File: config.mk
export PLATFORM = ihp-sg13g2
export DESIGN_NAME = debounce_multi
export DESIGN_NICKNAME = d
export VERILOG_FILES = /design/src/rtl/debounce_pkg.sv /design/src/rtl/debounce_channel.sv /design/src/rtl/debounce_multi.sv
export SDC_FILE = /design/constraint.sdc
export NUM_CORES = 1
export LEC_CHECK = 0
export BUFFER_PORTS_ARGS = -buffer_cell sg13g2_buf_2
export CORE_AREA = 18 18 193 127
export DETAILED_ROUTE_END_ITERATION = 10
export DIE_AREA = 0 0 211 145
export PLACE_DENSITY = 0.83
export RECOVER_POWER = 100
export SLEW_MARGIN = 0
export SYNTH_ARGS = -nofsm -noshare
export SYNTH_HDL_FRONTEND = slang
export SYNTH_SLANG_ARGS = --single-unit
File: constraint.sdc
create_clock -name clk -period 3.47 [get_ports clk]
set_clock_uncertainty 0.2 [all_clocks]
set_input_delay 1.041 -clock clk [delete_from_list [all_inputs] [get_ports clk]]
set_output_delay 1.041 -clock clk [all_outputs]
set_load 0.02 [all_outputs]
File: src/rtl/debounce_pkg.sv
// debounce_pkg: shared defaults and counter sizing helper for the multi-channel debouncer.
package debounce_pkg;
   localparam int DEF_STABLE_CYCLES = 1000000;
   localparam int DEF_SYNC_STAGES   = 2;
   function automatic int min_cnt_w(input int stable);
      int w = 1;
      while ((longint'(1) << w) <= longint'(stable)) w++;
      return w;
   endfunction
endpackage

File: src/rtl/debounce_channel.sv
// debounce_channel: one input bit through a sync chain and a stability filter,
// with registered one-cycle rise/fall pulses on acceptance.
module debounce_channel
   import debounce_pkg::*;
#(
   parameter int   SYNC_STAGES   = DEF_SYNC_STAGES,
   parameter int   STABLE_CYCLES = DEF_STABLE_CYCLES,
   parameter int   CNT_W         = 20,
   parameter logic RESET_BIT     = 1'b0
) (
   input  logic clk,
   input  logic reset,
   input  logic din,
   input  logic hold,
   output logic result,
   output logic rise,
   output logic fall,
   output logic accept
);
   localparam logic [CNT_W-1:0] LAST = CNT_W'(STABLE_CYCLES - 1);
   logic [SYNC_STAGES-1:0] sync_q, sync_d;
   logic [CNT_W-1:0] cnt_q, cnt_d;
   logic result_q, result_d, rise_q, rise_d, fall_q, fall_d;
   logic s, match, done;
   always_comb begin
      sync_d   = {sync_q[SYNC_STAGES-2:0], din};
      s        = sync_q[SYNC_STAGES-1];
      match    = !hold && (s != result_q);
      done     = match && (cnt_q == LAST);
      // hold freezes the count; any agreement with the output restarts it
      cnt_d    = hold ? cnt_q : (match && !done) ? cnt_q + CNT_W'(1) : '0;
      result_d = done ? s : result_q;
      rise_d   = done && s;
      fall_d   = done && !s;
   end
   always_ff @(posedge clk) begin
      if (reset) begin
         sync_q   <= {SYNC_STAGES{RESET_BIT}};
         cnt_q    <= '0;
         result_q <= RESET_BIT;
         rise_q   <= 1'b0;
         fall_q   <= 1'b0;
      end else begin
         sync_q   <= sync_d;
         cnt_q    <= cnt_d;
         result_q <= result_d;
         rise_q   <= rise_d;
         fall_q   <= fall_d;
      end
   end
   assign result = result_q;
   assign rise   = rise_q;
   assign fall   = fall_q;
   assign accept = done;
endmodule

File: src/rtl/debounce_multi.sv
// debounce_multi: N independent debounced channels plus an aggregate change
// pulse and a wrapping count of change events.
module debounce_multi
   import debounce_pkg::*;
#(
   parameter int              N_CH          = 4,
   parameter int              SYNC_STAGES   = DEF_SYNC_STAGES,
   parameter int              STABLE_CYCLES = DEF_STABLE_CYCLES,
   parameter int              CNT_W         = 20,
   parameter logic [N_CH-1:0] RESET_VAL     = '0,
   parameter int              EVT_W         = 8
) (
   input  logic             clk,
   input  logic             reset,
   input  logic [N_CH-1:0]  din,
   input  logic             hold,
   output logic [N_CH-1:0]  result,
   output logic [N_CH-1:0]  rise,
   output logic [N_CH-1:0]  fall,
   output logic             changed,
   output logic [EVT_W-1:0] evt_count
);
   if (CNT_W < min_cnt_w(STABLE_CYCLES)) begin : g_bad_cnt_w
      $error("CNT_W too small for STABLE_CYCLES");
   end
   if (SYNC_STAGES < 2 || SYNC_STAGES > 4) begin : g_bad_sync
      $error("SYNC_STAGES must be 2..4");
   end
   if (STABLE_CYCLES < 2) begin : g_bad_stable
      $error("STABLE_CYCLES must be >= 2");
   end
   logic [N_CH-1:0] accept;
   logic changed_q, changed_d;
   logic [EVT_W-1:0] evt_q, evt_d;
   for (genvar i = 0; i < N_CH; i++) begin : g_ch
      debounce_channel #(
         .SYNC_STAGES  (SYNC_STAGES),
         .STABLE_CYCLES(STABLE_CYCLES),
         .CNT_W        (CNT_W),
         .RESET_BIT    (RESET_VAL[i])
      ) u_ch (
         .clk   (clk),
         .reset (reset),
         .din   (din[i]),
         .hold  (hold),
         .result(result[i]),
         .rise  (rise[i]),
         .fall  (fall[i]),
         .accept(accept[i])
      );
   end
   // several channels accepting together still count as one event
   always_comb begin
      changed_d = |accept;
      evt_d     = evt_q + EVT_W'(changed_d);
   end
   always_ff @(posedge clk) begin
      if (reset) begin
         changed_q <= 1'b0;
         evt_q     <= '0;
      end else begin
         changed_q <= changed_d;
         evt_q     <= evt_d;
      end
   end
   assign changed   = changed_q;
   assign evt_count = evt_q;
endmodule
File: ihp-sg13g2_excerpts/config.mk
# Some lines of ihp-sg13g2/config.mk
# A value set with ?= is a default, which the design's own settings replace.
export DONT_USE_CELLS += \
sg13g2_lgcp_1 \
sg13g2_sighold \
sg13g2_slgcp_1 \
sg13g2_dfrbp_2
export IO_PLACER_V ?= Metal2
export IO_PLACER_H ?= Metal3
export CORE_MARGIN ?= 17.5
export PLACE_DENSITY ?= 0.65
export MIN_ROUTING_LAYER    ?= Metal2
export MAX_ROUTING_LAYER    ?= Metal5
File: ihp-sg13g2_excerpts/tech.lef
# Some lines of ihp-sg13g2/lef/sg13g2_tech.lef
LAYER Metal2
  TYPE ROUTING ;
  DIRECTION VERTICAL ;
  PITCH 0.48 ;
  WIDTH 0.20 ;
END Metal2
LAYER Metal3
  TYPE ROUTING ;
  DIRECTION HORIZONTAL ;
  PITCH 0.42 ;
  WIDTH 0.20 ;
END Metal3
LAYER Metal4
  TYPE ROUTING ;
  DIRECTION VERTICAL ;
  PITCH 0.48 ;
  WIDTH 0.20 ;
END Metal4
LAYER Metal5
  TYPE ROUTING ;
  DIRECTION HORIZONTAL ;
  PITCH 0.42 ;
  WIDTH 0.20 ;
END Metal5
# Some lines of ihp-sg13g2/lef/sg13g2_stdcell.lef
SITE CoreSite
  CLASS CORE ;
  SIZE 0.48 BY 3.78 ;
END CoreSite
File: ihp-sg13g2_excerpts/setRC.tcl
# Some lines of ihp-sg13g2/setRC.tcl
# kohm/um and pF/um, for estimates until the routed wires are extracted.
set_layer_rc -layer Metal2 -resistance 2.53519E-03 -capacitance 1.69121E-04
set_layer_rc -layer Metal3 -resistance 1.54329E-03 -capacitance 1.82832E-04
set_layer_rc -layer Metal4 -resistance 6.31424E-04 -capacitance 1.66454E-04
set_layer_rc -layer Metal5 -resistance 6.84051E-04 -capacitance 8.57431E-05
set_wire_rc -signal -resistance 2.07259E-03 -capacitance 1.73072E-04
set_wire_rc -clock -resistance 2.48603E-03 -capacitance 1.44812E-04
File: ihp-sg13g2_excerpts/cells.lib
/* An excerpt, not the whole library; the values are those that the flow read. It holds, for a
   selection of cell families, the type with the most instances after synthesis of run 1. It also
   covers part of the worst setup path after layout of run 1. Delay tables are given for some arcs
   of that path. Where several tables fit an arc's edges, the slowest sets its delay; tables that
   set no delay on this path are left out. The other tables are samples, cut to their first index
   points. Other cells, attributes and tables are omitted. */
/* ihp-sg13g2/lib/sg13g2_stdcell_typ_1p20V_25C.lib */
library (sg13g2_stdcell_typ_1p20V_25C) {
  delay_model : table_lookup;
  capacitive_load_unit (1,pf);
  leakage_power_unit : "1pW";
  time_unit : "1ns";
  voltage_unit : "1V";
  nom_temperature : 25;
  nom_voltage : 1.2;
  operating_conditions (sg13g2_stdcell_typ_1p20V_25C) {
    process : 1;
    temperature : 25;
    voltage : 1.2;
  }
  power_lut_template (POWER_7x7ds1) {
    variable_1 : input_transition_time;
    variable_2 : total_output_net_capacitance;
  }
  lu_table_template (TIMING_DELAY_7x7ds1) {
    variable_1 : input_net_transition;
    variable_2 : total_output_net_capacitance;
  }
  power_lut_template (passive_POWER_7x1ds1) {
    variable_1 : input_transition_time;
  }
  cell (sg13g2_a21oi_1) {
    area : 9.072;
    cell_leakage_power : 114.477;
    pin (Y) {
      direction : "output";
      function : "!((A1*A2)+B1)";
      max_capacitance : 0.3;
      internal_power () {
        related_pin : "B1";
        rise_power (POWER_7x7ds1) {
          index_1 ("0.0186, 0.0966");
          index_2 ("0.001, 0.0234, 0.039");
          values ( \
            "0.00220478, 0.00264468, 0.0026041", \
            "0.00214634, 0.00240001, 0.00244723" \
          );
        }
      }
    }
    pin (A1) {
      direction : "input";
      capacitance : 0.00301392;
    }
    pin (A2) {
      direction : "input";
      capacitance : 0.00304949;
    }
    pin (B1) {
      direction : "input";
      capacitance : 0.00287829;
    }
  }
  cell (sg13g2_a221oi_1) {
    area : 14.5152;
    pin (Y) {
      direction : "output";
      function : "!((A1*A2)+(B1*B2)+C1)";
      max_capacitance : 0.3;
      timing () {
        related_pin : "A2";
        timing_sense : negative_unate;
        timing_type : combinational;
        when : "(A1 * !B1 * !B2 * !C1)";
        cell_fall (TIMING_DELAY_7x7ds1) {
          index_1 ("0.0186, 0.0966, 0.174, 0.3294, 0.6408, 1.263, 2.5074");
          index_2 ("0.001, 0.0234, 0.039, 0.0648, 0.108, 0.18, 0.3");
          values ( \
            "0.0552026, 0.155315, 0.220844, 0.327872, 0.505909, 0.801355, 1.29329", \
            "0.0883934, 0.192661, 0.25844, 0.365528, 0.543579, 0.839288, 1.33081", \
            "0.112074, 0.226075, 0.293782, 0.401708, 0.579876, 0.87565, 1.36818", \
            "0.147756, 0.282244, 0.356759, 0.470356, 0.651347, 0.947513, 1.43954", \
            "0.198737, 0.371859, 0.460826, 0.589753, 0.785599, 1.09101, 1.58485", \
            "0.266986, 0.505638, 0.619567, 0.780686, 1.01003, 1.34929, 1.86871", \
            "0.356952, 0.690319, 0.850505, 1.06355, 1.35743, 1.76887, 2.35952" \
          );
        }
      }
    }
    pin (A1) {
      direction : "input";
      capacitance : 0.00296655;
    }
    pin (A2) {
      direction : "input";
      capacitance : 0.00300247;
    }
    pin (B1) {
      direction : "input";
      capacitance : 0.00292453;
    }
    pin (B2) {
      direction : "input";
      capacitance : 0.00302059;
    }
    pin (C1) {
      direction : "input";
      capacitance : 0.0028559;
    }
  }
  cell (sg13g2_buf_1) {
    area : 7.2576;
    pin (X) {
      direction : "output";
      function : "A";
      max_capacitance : 0.3;
      timing () {
        related_pin : "A";
        timing_sense : positive_unate;
        timing_type : combinational;
        cell_fall (TIMING_DELAY_7x7ds1) {
          index_1 ("0.0186, 0.0966, 0.174, 0.3294, 0.6408, 1.263, 2.5074");
          index_2 ("0.001, 0.0234, 0.039, 0.0648, 0.108, 0.18, 0.3");
          values ( \
            "0.0526983, 0.107891, 0.142774, 0.200168, 0.296146, 0.455843, 0.722237", \
            "0.0854813, 0.142136, 0.177085, 0.234525, 0.330515, 0.491617, 0.756459", \
            "0.105421, 0.163464, 0.198522, 0.256115, 0.352066, 0.511884, 0.778005", \
            "0.132725, 0.194589, 0.229552, 0.287209, 0.383192, 0.54323, 0.809102", \
            "0.16867, 0.237272, 0.27227, 0.32979, 0.425438, 0.585066, 0.851331", \
            "0.212305, 0.292907, 0.329177, 0.387075, 0.482603, 0.641712, 0.908017", \
            "0.262584, 0.362418, 0.402889, 0.463657, 0.559591, 0.719389, 0.985341" \
          );
        }
      }
    }
    pin (A) {
      direction : "input";
      capacitance : 0.00226339;
    }
  }
  cell (sg13g2_dfrbpq_1) {
    area : 48.9888;
    cell_leakage_power : 510.516;
    pin (Q) {
      direction : "output";
      function : "IQ";
      max_capacitance : 0.3;
    }
    pin (CLK) {
      direction : "input";
      capacitance : 0.00276968;
      internal_power () {
        rise_power (passive_POWER_7x1ds1) {
          index_1 ("0.0186, 0.0966, 0.174");
          values ( \
            "0.0110468, 0.0106605, 0.0106869" \
          );
        }
      }
    }
    pin (D) {
      direction : "input";
      capacitance : 0.00141962;
    }
    pin (RESET_B) {
      direction : "input";
      capacitance : 0.00508666;
    }
    ff (IQ,IQN) {
      clear : "RESET_B'";
      clocked_on : "CLK";
      next_state : "D";
    }
  }
  cell (sg13g2_nand2_1) {
    area : 7.2576;
    cell_leakage_power : 81.2456;
    pin (Y) {
      direction : "output";
      function : "!(A*B)";
      max_capacitance : 0.3;
    }
    pin (A) {
      direction : "input";
      capacitance : 0.00288593;
    }
    pin (B) {
      direction : "input";
      capacitance : 0.00297812;
    }
  }
  cell (sg13g2_nand2b_1) {
    area : 9.072;
    pin (Y) {
      direction : "output";
      function : "!(!A_N*B)";
      max_capacitance : 0.3;
      timing () {
        related_pin : "A_N";
        timing_sense : positive_unate;
        timing_type : combinational;
        cell_fall (TIMING_DELAY_7x7ds1) {
          index_1 ("0.0186, 0.0966, 0.174, 0.3294, 0.6408, 1.263, 2.5074");
          index_2 ("0.001, 0.0234, 0.039, 0.0648, 0.108, 0.18, 0.3");
          values ( \
            "0.0626503, 0.158686, 0.222765, 0.32854, 0.505194, 0.799829, 1.29049", \
            "0.0948581, 0.191487, 0.25572, 0.361616, 0.538731, 0.83314, 1.32399", \
            "0.11484, 0.211766, 0.276001, 0.381948, 0.558875, 0.853438, 1.34449", \
            "0.142651, 0.240671, 0.305152, 0.411212, 0.588038, 0.882696, 1.37386", \
            "0.179495, 0.280579, 0.34457, 0.450354, 0.627321, 0.922105, 1.41301", \
            "0.224471, 0.333789, 0.397423, 0.502937, 0.67897, 0.973889, 1.46451", \
            "0.27708, 0.403655, 0.467955, 0.573956, 0.750569, 1.04411, 1.53455" \
          );
        }
      }
    }
    pin (A_N) {
      direction : "input";
      capacitance : 0.00224218;
    }
    pin (B) {
      direction : "input";
      capacitance : 0.00302537;
    }
  }
  cell (sg13g2_nor3_1) {
    area : 9.072;
    cell_leakage_power : 95.0841;
    pin (Y) {
      direction : "output";
      function : "!(A+B+C)";
      max_capacitance : 0.3;
    }
    pin (A) {
      direction : "input";
      capacitance : 0.00301098;
    }
    pin (B) {
      direction : "input";
      capacitance : 0.00302226;
    }
    pin (C) {
      direction : "input";
      capacitance : 0.00289876;
    }
  }
}
### The excerpt's cells in the synthesized netlist of run 1

Instances and area:

| cell type | count | area (µm²) |
|---|---|---|
| dfrbpq_1 | 109 | 5,339.8 |
| a21oi_1 | 90 | 816.5 |
| nor3_1 | 72 | 653.2 |
| nand2_1 | 67 | 486.3 |
| buf_1 | 57 | 413.7 |
| nand2b_1 | 30 | 272.2 |
| a221oi_1 | 7 | 101.6 |
| other types (24) | 353 | 3,521.6 |
| all cells | 785 | 11,604.7 |

### Cell delays on the worst setup path of the routed design of run 1

Loads are pin plus wire capacitance. Wire resistance can move a delay away from a plain table lookup.

| start of the path | value |
|---|---|
| path type | input -> register |
| input arrival | 1.0410 ns |

Arc by arc:

| cell type | arc | edge in and out | input wire delay (ns) | input transition (ns) | fanout | output load (pF) | arc delay (ns) |
|---|---|---|---|---|---|---|---|
| buf_1 | A to X | fall to fall | 0.0000 | 0.0000 | 7 | 0.0343 | 0.1232 |
| buf_1 | A to X | fall to fall | 0.0010 | 0.1114 | 7 | 0.0285 | 0.1574 |
| nand2b_1 | A_N to Y | fall to fall | 0.0002 | 0.0945 | 2 | 0.0058 | 0.1149 |
| buf_1 | A to X | fall to fall | 0.0000 | 0.0502 | 8 | 0.0333 | 0.1437 |
| nor4_1 | B to Y | fall to rise | 0.0002 | 0.1085 | 6 | 0.0327 | 0.5167 |
| nor2_1 | B to Y | rise to fall | 0.0001 | 0.5818 | 6 | 0.0225 | 0.2587 |
| buf_1 | A to X | fall to fall | 0.0001 | 0.2106 | 6 | 0.0239 | 0.1718 |
| buf_1 | A to X | fall to fall | 0.0002 | 0.0823 | 8 | 0.0373 | 0.1667 |
| nand3_1 | B to Y | fall to rise | 0.0004 | 0.1210 | 1 | 0.0086 | 0.0909 |
| a221oi_1 | A2 to Y | rise to fall | 0.0001 | 0.0675 | 1 | 0.0028 | 0.0840 |

| at the end point | value |
|---|---|
| arrival time | 2.8714 ns |
| required time | 3.4355 ns |
| setup slack | 0.5641 ns |

==> run_results.csv, run 1 <==
group,metric,value,unit
cts,numCtsBuffers,17,
finish,fillers,843,
setup_path,crit_fanout,8,
timing,max_slew_margin,76.8,%
routing,top_layer,"Metal4",
hold_path,hold_class,"register to register",
setup_path,cp-start-kind,"input pin",
pwr,p_int,2420,uW
hold_path,hold_end,"g_ch[1].u_ch.sync_q[1]$_SDFF_PP0_",
routing,vias,5989,
placed_design,dpl.cell_count,893,
setup_path,rrSetupSlack,1.18,ns
synth,synth_seq_cells,109,
finish,drive_above_1_share,2.63,%
status,status,"complete, but fails checks",
routing,drt_pass1_iterations,4,
pwr,switchingPower,412,uW
finish,num_antenna_cells,0,
grt,grt_max_degree,17,
placed_design,gp_congestion,0.483,
synth,syn-cell-area,0.0116,mm2
pwr,p_per_area,216,mW/mm2
synth,avgSynthCellArea,14.8,um2
setup_path,rr_endpoint,"g_ch[1].u_ch.cnt_q[19]$_SDFFE_PP0N_",
cts,post-cts-setup-buffer-count,0,
setup_path,crit_type,"input pin to register",
routing,metal4_length,1.06,mm
routing,route.metal3.wl,9.38,mm
pwr,pwr-share-clk,37.0,%
cts,cts.sinks,109,
synth,synth_comb_area_leader,"simple AND/OR/NAND/NOR gates",
placed_design,numPortBuffers,27,
finish,multi_input_area,0.00543,mm2
routing,via_per_inst,6.56,
synth,synth.distinct_cells,31,
hold_path,hp-start,"g_ch[1].u_ch.sync_q[0]$_SDFF_PP0_",
routing,drt_iter0_drc,350,
timing,max_freq,344,MHz
timing,drv_slew,0,
timing,finalCritPeriodShare,83.7,%
synth,yosysTopAreaCellShare,46.0,%
setup_path,reg2reg_depth,8,
timing,setup_viol_count_final,0,
finish,syn2layout_area_growth,12.7,%
grt,grt_usage,9.69,%
finish,instances_no_fill,913,
finish,seqCellArea,0.00534,mm2
timing,drv_fanout,1,
cts,cts_hold_buf,0,
grt,grt_pass1_vias,5731,
timing,setup_ws,0.564,ns
placed_design,dp_slack,0.545,ns
synth,synth-simple-area-share,33.2,%
finish,design_area,0.0131,mm2
routing,avgRoutedWirePerCell,24.0,um
routing,wl_metal2,11.4,mm
synth,synth.area.top_cells,"dfrbpq_1 46%, a21oi_1 7.0%, nor3_1 5.6%",
pwr,pwr-share-seq,60.4,%
floorplanning,nWellTaps,0,
cts,post_cts_resized,0,
floorplanning,die_x,211,um
floorplanning,dieArea,0.0306,mm2
floorplanning,num_rows,28,
timing,grt_setup_unrepaired,"no",
pwr,p_leak,0.403,uW
finish,nets,919,
hold_path,hold_depth,1,
job,maxCapViolations,0,
pwr,swShare,14.6,%
pwr,vdd_drop_max,15.8,mV
cts,clockRootBuffer,"buf_8",
finish,layout_common_cells,"109 x dfrbpq_1, 109 x tiehi, 90 x a21oi_1",
timing,tightest_slew,0.582,ns
routing,drc,0,
cts,clockBufferDepth,2,
synth,synth_mux_area_share,0.625,%
cts,cts_tree,"done",
cts,cts.htree.levels,4,
floorplanning,start_util,62.8,%
grt,antenna_found_initial,0,
setup_path,endpoint_kind,"register",
synth,yosys_warnings,1,
synth,synth_cells,785,
placed_design,dp_hpwl,16.5,mm
floorplanning,chipHeight,145,um
timing,setup-tns-final,0,ns
synth,synth-compound-area-share,11.8,%
timing,hold_viol_final,0,
status,failed_checks,"max-fanout violations",
grt,grt_pass1_wl,36.0,mm
cts,clkLatencyLatePin,0.29,ns
setup_path,required,3.44,ns
grt,grt_overflow,0,
setup_path,r2r_start,"g_ch[1].u_ch.cnt_q[1]$_SDFFE_PP0N_",
placed_design,placed_area,0.0124,mm2
pwr,comb_power_share,2.6,%
synth,seq_area_frac_synth,46.0,%
setup_path,arrival,2.87,ns
synth,synth_area_leader_cell,"dfrbpq_1",
cts,path_clk_slew,0.03,ns
floorplanning,core_area,0.0185,mm2
routing,ant_nets,0,
floorplanning,pin_count,28,
synth,synth_xor_area_share,1.25,%
timing,fin_crit,2.91,ns
routing,routed_wl,21.9,mm
-- power groups by stage --
stage	logic, uW	registers [uW]	clock network [uW]
global route	83.0	1710	1110
floorplan	53.5	1720	0
CTS	71.2	1710	1060
global placement	68.8	1720	0
finish	74.0	1710	1050
detailed placement	70.6	1720	0
-- area by class of cell --
class	instances	area share (%)
Inverter	31	1.29
Multi-Input combinational cell	565	41.5
Timing Repair Buffer	79	4.44
Tie cell	109	6.05
Clock inverter	3	0.125
Clock buffer	17	5.73
Sequential cell	109	40.8
-- sequential cells by signal (all words and copies together), names as in the netlist --
name and count:
evt_count 8, g_ch.u_ch.result 4, changed 1, g_ch.u_ch.sync_q 8
g_ch.u_ch.rise 4, g_ch.u_ch.fall 4, g_ch.u_ch.cnt_q 80
-- logic make-up after synthesis --
logic type | Yosys count
and+or+nand+nor | 406
AOI/OAI and AO/OA | 145
buffers and inverters | 110
DFF | 109
xor gates and xnor gates | 10
muxes | 4
other | 1
-- critical path: stages --
cell and delay (ns):
buf_1 0.12, buf_1 0.16, nand2b_1 0.11, buf_1 0.14, nor4_1 0.52, nor2_1 0.26
buf_1 0.17, buf_1 0.17, nand3_1 0.09, a221oi_1 0.08
-- how the worst max path moves through the flow --
stage / startpoint / end / cells after the start
3_5_place_dp: hold / g_ch[1].u_ch.cnt_q[19]$_SDFFE_PP0N_ / 10
3_3_place_gp: hold / g_ch[1].u_ch.cnt_q[17]$_SDFFE_PP0N_ / 10
6_report: hold / g_ch[1].u_ch.cnt_q[19]$_SDFFE_PP0N_ / 10
2_1_floorplan: hold / evt_count[7]$_SDFF_PP0_ / 8
5_1_grt: hold / g_ch[1].u_ch.cnt_q[17]$_SDFFE_PP0N_ / 10
4_1_cts: hold / g_ch[1].u_ch.cnt_q[19]$_SDFFE_PP0N_ / 10
-- metal layers --
layer   vias to the layer above  track usage, %
Metal1                     2960               -
Metal2                     2788            25.3
Metal3                      241            14.5
Metal4                        0           0.275
Metal5                        -               0
-- cell usage after synthesis, drive strengths merged --
master,instances
and2,12
o21ai,40
nor2,50
dfrbpq,109
a21o,3
a221oi,7
a22oi,5
or4,8
tiehi,1
xnor2,7
nand4,34
or3,4
nand3b,16
or2,8
mux2,4
nor3,72
and3,18
a21oi,90
buf,79
xor2,3
inv,31
and4,12
nand3,33
nand2b,30
nor4,15
nor2b,27
nand2,67
-- through the flow --
stage               hold WS, ns  power [uW]  utilization, %
finish                   0.0638        2830            70.7
floorplan                0.0464        1780               -
global placement         0.0561        1790            66.9
global route             0.0687        2900            70.7
detailed placement       0.0551        1800            66.9
CTS                      0.0626        2840            71.0
Power figures use the tool's default switching activity.
==> run 2, diff against run 1 <==
--- a/config.mk
+++ b/config.mk
@@ -5,11 +5,12 @@
 export SDC_FILE = /design/constraint.sdc
 export NUM_CORES = 1
 export LEC_CHECK = 0
+export ABC_AREA = 1
 export BUFFER_PORTS_ARGS = -buffer_cell sg13g2_buf_2
-export CORE_AREA = 18 18 193 127
+export CORE_AREA = 18 18 189 124
 export DETAILED_ROUTE_END_ITERATION = 10
-export DIE_AREA = 0 0 211 145
-export PLACE_DENSITY = 0.83
+export DIE_AREA = 0 0 207 142
+export PLACE_DENSITY = 0.81
 export RECOVER_POWER = 100
 export SLEW_MARGIN = 0
 export SYNTH_ARGS = -nofsm -noshare
==> constraint.sdc (replaced) <==
create_clock -name clk -period 3 [get_ports clk]
set_clock_uncertainty 0.2 [all_clocks]
set_input_delay 0.9 -clock clk [delete_from_list [all_inputs] [get_ports clk]]
set_output_delay 0.9 -clock clk [all_outputs]
set_load 0.02 [all_outputs]
==> run 2 against run 1 <==
Compared with the run above: the flow still finishes with violations (max-fanout violations); sequential share of layout area rose by 3.2 points; critical path depth rose by 2; global-route usage fell by 1.0 points; worst hold slack improved by 0.0031 ns; routed wire length fell by 20%; highest routed layer unchanged; via count fell by 14%; largest cell class is now flip-flops and latches; cell area fell by 7.2%; power rose by 15%.
==> run_results.csv, run 2 <==
group,metric,value,unit
status,status,"complete, but fails checks",
status,failed_checks,"max-fanout violations",
finish,largest_reg_flops,80,
pwr,vdd_drop_max,4.27,mV
cts,numCtsBuffers,17,
cts,clockBufferDepth,2,
timing,tightest_slew,0.367,ns
routing,vias,5122,
job,maxCapViolations,0,
timing,drv_slew,0,
synth,yosysTopAreaCellShare,50.6,%
setup_path,cp_slowest_cell,"nor3_1",
cts,cts.htree.levels,4,
setup_path,crit_chain,"nand2_1 > nor3_1 > nand4_1 > nor3_1 > nand4_1 > nor3_1 > nand3_1 > nor2_2 > nand3_1 > nand2b_2 > nand2_1 > nor2_2",
grt,antenna_found_initial,0,
cts,post-cts-setup-buffer-count,0,
synth,seq_area_frac_synth,50.6,%
routing,via_per_inst,5.74,
cts,cts_tree,"done",
floorplanning,start_util,60.7,%
placed_design,dp_hpwl,13.4,mm
placed_design,dpl.cell_count,873,
routing,drt_iter0_drc,319,
finish,num_antenna_cells,0,
cts,path_clk_slew,0.03,ns
pwr,p_per_area,268,mW/mm2
floorplanning,pin_count,28,
grt,grt_pass1_vias,5217,
finish,nets,899,
routing,drt_pass1_iterations,5,
finish,instances_no_fill,893,
setup_path,reg2reg_depth,12,
finish,fillers,820,
synth,synth.most_common_cell,"nand2_1",
cts,post_cts_resized,0,
pwr,power.total,3250,uW
timing,setup-tns-final,0,ns
floorplanning,die_x,207,um
cts,clkLatencyLatePin,0.30,ns
setup_path,critical_path.max_stage_delay,0.33,ns
setup_path,cp_top_family,"simple AND/OR/NAND/NOR gates",
placed_design,gp_congestion,0.493,
cts,cts_hold_buf,0,
floorplanning,num_rows,27,
timing,max_freq,383,MHz
placed_design,numPortBuffers,27,
synth,avgSynthCellArea,14.2,um2
timing,hold_viol_final,0,
cts,clockRootBuffer,"buf_8",
finish,seqCellArea,0.00534,mm2
floorplanning,chipHeight,142,um
floorplanning,core_area,0.0174,mm2
hold_path,hold_depth,1,
synth,synth_commonest_cells,"157 x nand2_1, 109 x dfrbpq_1, 94 x inv_1",
synth,yosys_warnings,1,
timing,finalCritPeriodShare,87.0,%
setup_path,crit_type,"register to register",
grt,grt_max_degree,17,
timing,fin_crit,2.61,ns
setup_path,crit_fanout,5,
synth,synth_flop_cell,"dfrbpq_1",
cts,cts.sinks,109,
synth,synth-simple-area-share,32.3,%
floorplanning,nWellTaps,0,
finish,fin_util,69.8,%
routing,ant_nets,0,
finish,multi_input_area,0.00424,mm2
finish,layout_common_cells,"160 x nand2_1, 109 x dfrbpq_1, 109 x tiehi",
synth,synth_area_leader_cell,"dfrbpq_1",
synth,synth_comb_area_leader,"simple AND/OR/NAND/NOR gates",
setup_path,arrival,2.59,ns
setup_path,endpoint_kind,"register",
synth,synth-compound-area-share,8.72,%
finish,syn2layout_area_growth,15.0,%
timing,drv_fanout,1,
grt,grt_usage,8.68,%
finish,drive_above_1_share,3.47,%
synth,syn-cell-area,0.0106,mm2
synth,synth_cells,743,
hold_path,hold_class,"register to register",
routing,drc,0,
grt,grt_overflow,0,
floorplanning,dieArea,0.0294,mm2
setup_path,required,2.98,ns
finish,mostFrequentLayoutCell,"nand2_1",
routing,routed_wl,17.5,mm
finish,top_register,"g_ch.u_ch.cnt_q",
grt,grt_pass1_wl,30.2,mm
setup_path,path_buf_inv,0,
synth,synth_mux_area_share,0,%
synth,synth.distinct_cells,29,
setup_path,cp-start-kind,"register",
routing,avgRoutedWirePerCell,19.6,um
setup_path,critical_path_cell_count,12,
synth,synth_seq_cells,109,
setup_path,crit_top_cell,"nor3_1",
timing,grt_setup_unrepaired,"no",
synth,synth.area.top_cells,"dfrbpq_1 51%, nand2_1 11%, a21oi_1 6.9%",
timing,setup_viol_count_final,0,
timing,max_slew_margin,85.4,%
synth,synth_xor_area_share,0.138,%
pwr,p_leak,0.385,uW
==> run 2: worst reg2reg max path, stage by stage (launching register included) <==
cell	delay [ns]
dfrbpq_1	0.20
nand2_1	0.11
nor3_1	0.20
nand4_1	0.25
nor3_1	0.30
nand4_1	0.28
nor3_1	0.33
nand3_1	0.25
nor2_2	0.11
nand3_1	0.10
nand2b_2	0.05
nand2_1	0.06
nor2_2	0.05
==> run 2: power by group <==
| part | internal [uW] | switching [uW] | total (uW) |
|---|---|---|---|
| Clock | 801 | 403 | 1200 |
| Sequential | 1970 | 2.40 | 1980 |
| Combinational | 14.5 | 52.3 | 66.8 |
==> run 2: final cells by class <==
cell class / count / share of cell area [%]
tie: 109 / 6.52
timing repair buffer: 63 / 3.83
sequential: 109 / 44.0
clock buffer: 17 / 6.17
clock inverter: 3 / 0.135
inverter: 97 / 4.39
multi-input combinational: 495 / 35.0
==> run 2: layer usage <==
metal / wire length [um] / track usage [%] / vias to the layer above
Metal1: - / - / 2684
Metal5: 0 / 0 / -
Metal2: 8840 / 21.4 / 2257
Metal4: 929 / 0.355 / 0
Metal3: 7750 / 13.9 / 181
==> run 2: cells by family (layout without fill, tap and decap cells) <==
logic type | count (synthesis) | count (layout)
XOR/XNOR | 1 | 1
buffers and inverters | 138 | 180
AO/OA/AOI/OAI | 98 | 98
other | 1 | 109
flip-flops | 109 | 109
AND/OR/NAND/NOR | 396 | 396
==> run 2: path summary, 6_finish.rpt <==
kind,slack [ns],endpoint,start
max,0.39,g_ch[3].u_ch.cnt_q[19]$_SDFFE_PP0N_,g_ch[3].u_ch.cnt_q[1]$_SDFFE_PP0N_
max reg2reg,0.39,g_ch[3].u_ch.cnt_q[19]$_SDFFE_PP0N_,g_ch[3].u_ch.cnt_q[1]$_SDFFE_PP0N_
min,0.07,g_ch[1].u_ch.sync_q[1]$_SDFF_PP0_,g_ch[1].u_ch.sync_q[0]$_SDFF_PP0_
min reg2reg,0.07,g_ch[1].u_ch.sync_q[1]$_SDFF_PP0_,g_ch[1].u_ch.sync_q[0]$_SDFF_PP0_
==> run 2: metrics by stage <==
step / hold slack, ns / setup slack (ns) / cell area, um2
6_report: 0.0670 / 0.389 / 12100
5_1_grt: 0.0767 / 0.141 / 12100
4_1_cts: 0.0694 / 0.498 / 12300
3_5_place_dp: 0.0610 / 0.193 / 11500
3_3_place_gp: 0.0516 / 0.359 / 11500
2_1_floorplan: 0.0464 / 0.547 / 11300
==> run 3, diff against run 2 <==
--- a/config.mk
+++ b/config.mk
@@ -6,7 +6,7 @@
 export NUM_CORES = 1
 export LEC_CHECK = 0
 export ABC_AREA = 1
-export BUFFER_PORTS_ARGS = -buffer_cell sg13g2_buf_2
+export BUFFER_PORTS_ARGS = -buffer_cell sg13g2_buf_4
 export CORE_AREA = 18 18 189 124
 export DETAILED_ROUTE_END_ITERATION = 10
 export DIE_AREA = 0 0 207 142
==> run 3 against run 2 <==
Compared with the run above: sequential power about the same; the flow still finishes with violations (max-fanout violations); utilization up 0.77 points; routed wire length up 1.4%; non-clock buffer count up 1; register-to-register slack better by 0.32 ns; sequential cell count unchanged; clock power about the same; cell area up 1.1%; via count down 1.0%; sequential share of layout area down 0.48 points.
==> run_results.csv, run 3 (synthesized netlist as in run 2, its figures left out) <==
group,metric,value,unit
timing,finalCritPeriodShare,87.5,%
floorplanning,pin_count,28,
grt,antenna_found_initial,0,
routing,drt_iter0_drc,344,
pwr,vdd_drop_max,4.91,mV
hold_path,hp-start,"g_ch[0].u_ch.sync_q[0]$_SDFF_PP0_",
pwr,p_leak,0.377,uW
setup_path,rrSetupSlack,0.71,ns
grt,grt_overflow,0,
hold_path,hold_class,"register to register",
setup_path,r2r_start,"g_ch[0].u_ch.cnt_q[1]$_SDFFE_PP0N_",
floorplanning,nWellTaps,0,
timing,drv_slew,0,
routing,ant_nets,0,
timing,tightest_slew,0.303,ns
cts,numCtsBuffers,17,
cts,clkLatencyLatePin,0.30,ns
floorplanning,chipHeight,142,um
grt,grt_pass1_vias,5016,
grt,grt_max_degree,17,
finish,nets,900,
cts,cts.htree.levels,4,
finish,top_register,"g_ch.u_ch.cnt_q",
cts,post-cts-setup-buffer-count,0,
routing,vias,5069,
setup_path,required,2.98,ns
timing,max_slew_margin,87.9,%
timing,hold_viol_final,0,
timing,grt_setup_unrepaired,"no",
timing,fin_crit,2.63,ns
setup_path,cp-start-kind,"input pin",
cts,cts_tree,"done",
status,failed_checks,"max-fanout violations",
cts,cts.sinks,109,
timing,max_freq,381,MHz
job,maxCapViolations,0,
floorplanning,die_x,207,um
placed_design,numPortBuffers,27,
routing,drt_pass1_iterations,4,
finish,largest_reg_flops,80,
placed_design,dp_hpwl,13.5,mm
setup_path,crit_fanout,5,
grt,grt_pass1_wl,29.6,mm
floorplanning,core_area,0.0174,mm2
grt,grt_usage,8.48,%
finish,mostFrequentLayoutCell,"nand2_1",
cts,clockRootBuffer,"buf_8",
pwr,p_per_area,265,mW/mm2
timing,drv_fanout,1,
cts,path_clk_slew,0.03,ns
floorplanning,start_util,60.7,%
setup_path,critPathLaunch,"hold",
cts,post_cts_resized,0,
cts,cts_hold_buf,0,
finish,fillers,826,
routing,via_per_inst,5.67,
routing,drc,0,
floorplanning,dieArea,0.0294,mm2
timing,setup_viol_count_final,0,
setup_path,arrival,2.60,ns
setup_path,endpoint_kind,"register",
routing,avgRoutedWirePerCell,19.9,um
placed_design,gp_congestion,0.493,
timing,setup-tns-final,0,ns
pwr,power.total,3260,uW
status,status,"complete, but fails checks",
cts,clockBufferDepth,2,
routing,routed_wl,17.8,mm
finish,num_antenna_cells,0,
finish,layout_common_cells,"157 x nand2_1, 109 x dfrbpq_1, 109 x tiehi",
setup_path,crit_type,"input pin to register",
floorplanning,num_rows,27,
finish,syn2layout_area_growth,16.3,%
finish,drive_above_1_share,5.15,%
[run 3: path summary, 6_finish.rpt]
kind	endpoint	cells after the start
worst max-delay path	evt_count[7]$_SDFF_PP0_	16
worst min-delay path	g_ch[0].u_ch.sync_q[1]$_SDFF_PP0_	1
worst max register to register	g_ch[0].u_ch.cnt_q[19]$_SDFFE_PP0N_	11
worst min register to register	g_ch[0].u_ch.sync_q[1]$_SDFF_PP0_	1
[run 3: critical path: stages]
cell	delay, ns
dlygate4sd2_1	0.19
inv_1	0.11
nand2_1	0.09
inv_1	0.06
nand3_1	0.07
nor2_1	0.08
nand3b_1	0.11
nor2_1	0.13
nor2_1	0.10
nand2_2	0.08
nand4_1	0.17
nor3_2	0.19
nand2_1	0.12
nor2b_1	0.11
nor2_1	0.05
nor2_1	0.05
[run 3: final cells by class]
type                            instances  area, um2  area share (%)
Clock inverter                          3       16.3           0.133
Tie cell                              109        791            6.45
Sequential cell                       109       5340            43.5
Inverter                               97        533            4.35
Clock buffer                           17        749            6.11
Multi-Input combinational cell        495       4340            35.4
Timing Repair Buffer                   64        501            4.08
[run 3: through the flow]
stage                     cell area (um2)  utilization, %  hold WS, ns  setup WS [ns]  std cells
final                               12300            70.6       0.0582          0.374        894
after global routing                12300            70.6       0.0505          0.229        894
after CTS                           12400            71.5       0.0595          0.550        894
after detailed placement            11700            67.1       0.0510          0.234        874
after global placement              11700            67.1       0.0510          0.368        874
after floorplan                     11300               -       0.0464          0.547        851
[run 3: power breakdown]
group | internal, uW | total (uW) | switching [uW]
clock | 801 | 1210 | 411
combinational | 16.1 | 68.6 | 52.5
sequential | 1970 | 1980 | 2.59
total | 2790 | 3260 | 466
[run 3: routing by layer]
metal   track usage (%)  wire (um)  up-vias
Metal5                0          0        -
Metal4           0.0617        600        0
Metal3             13.1       7630      137
Metal2             21.8       9530     2248
Metal1                -          -     2684
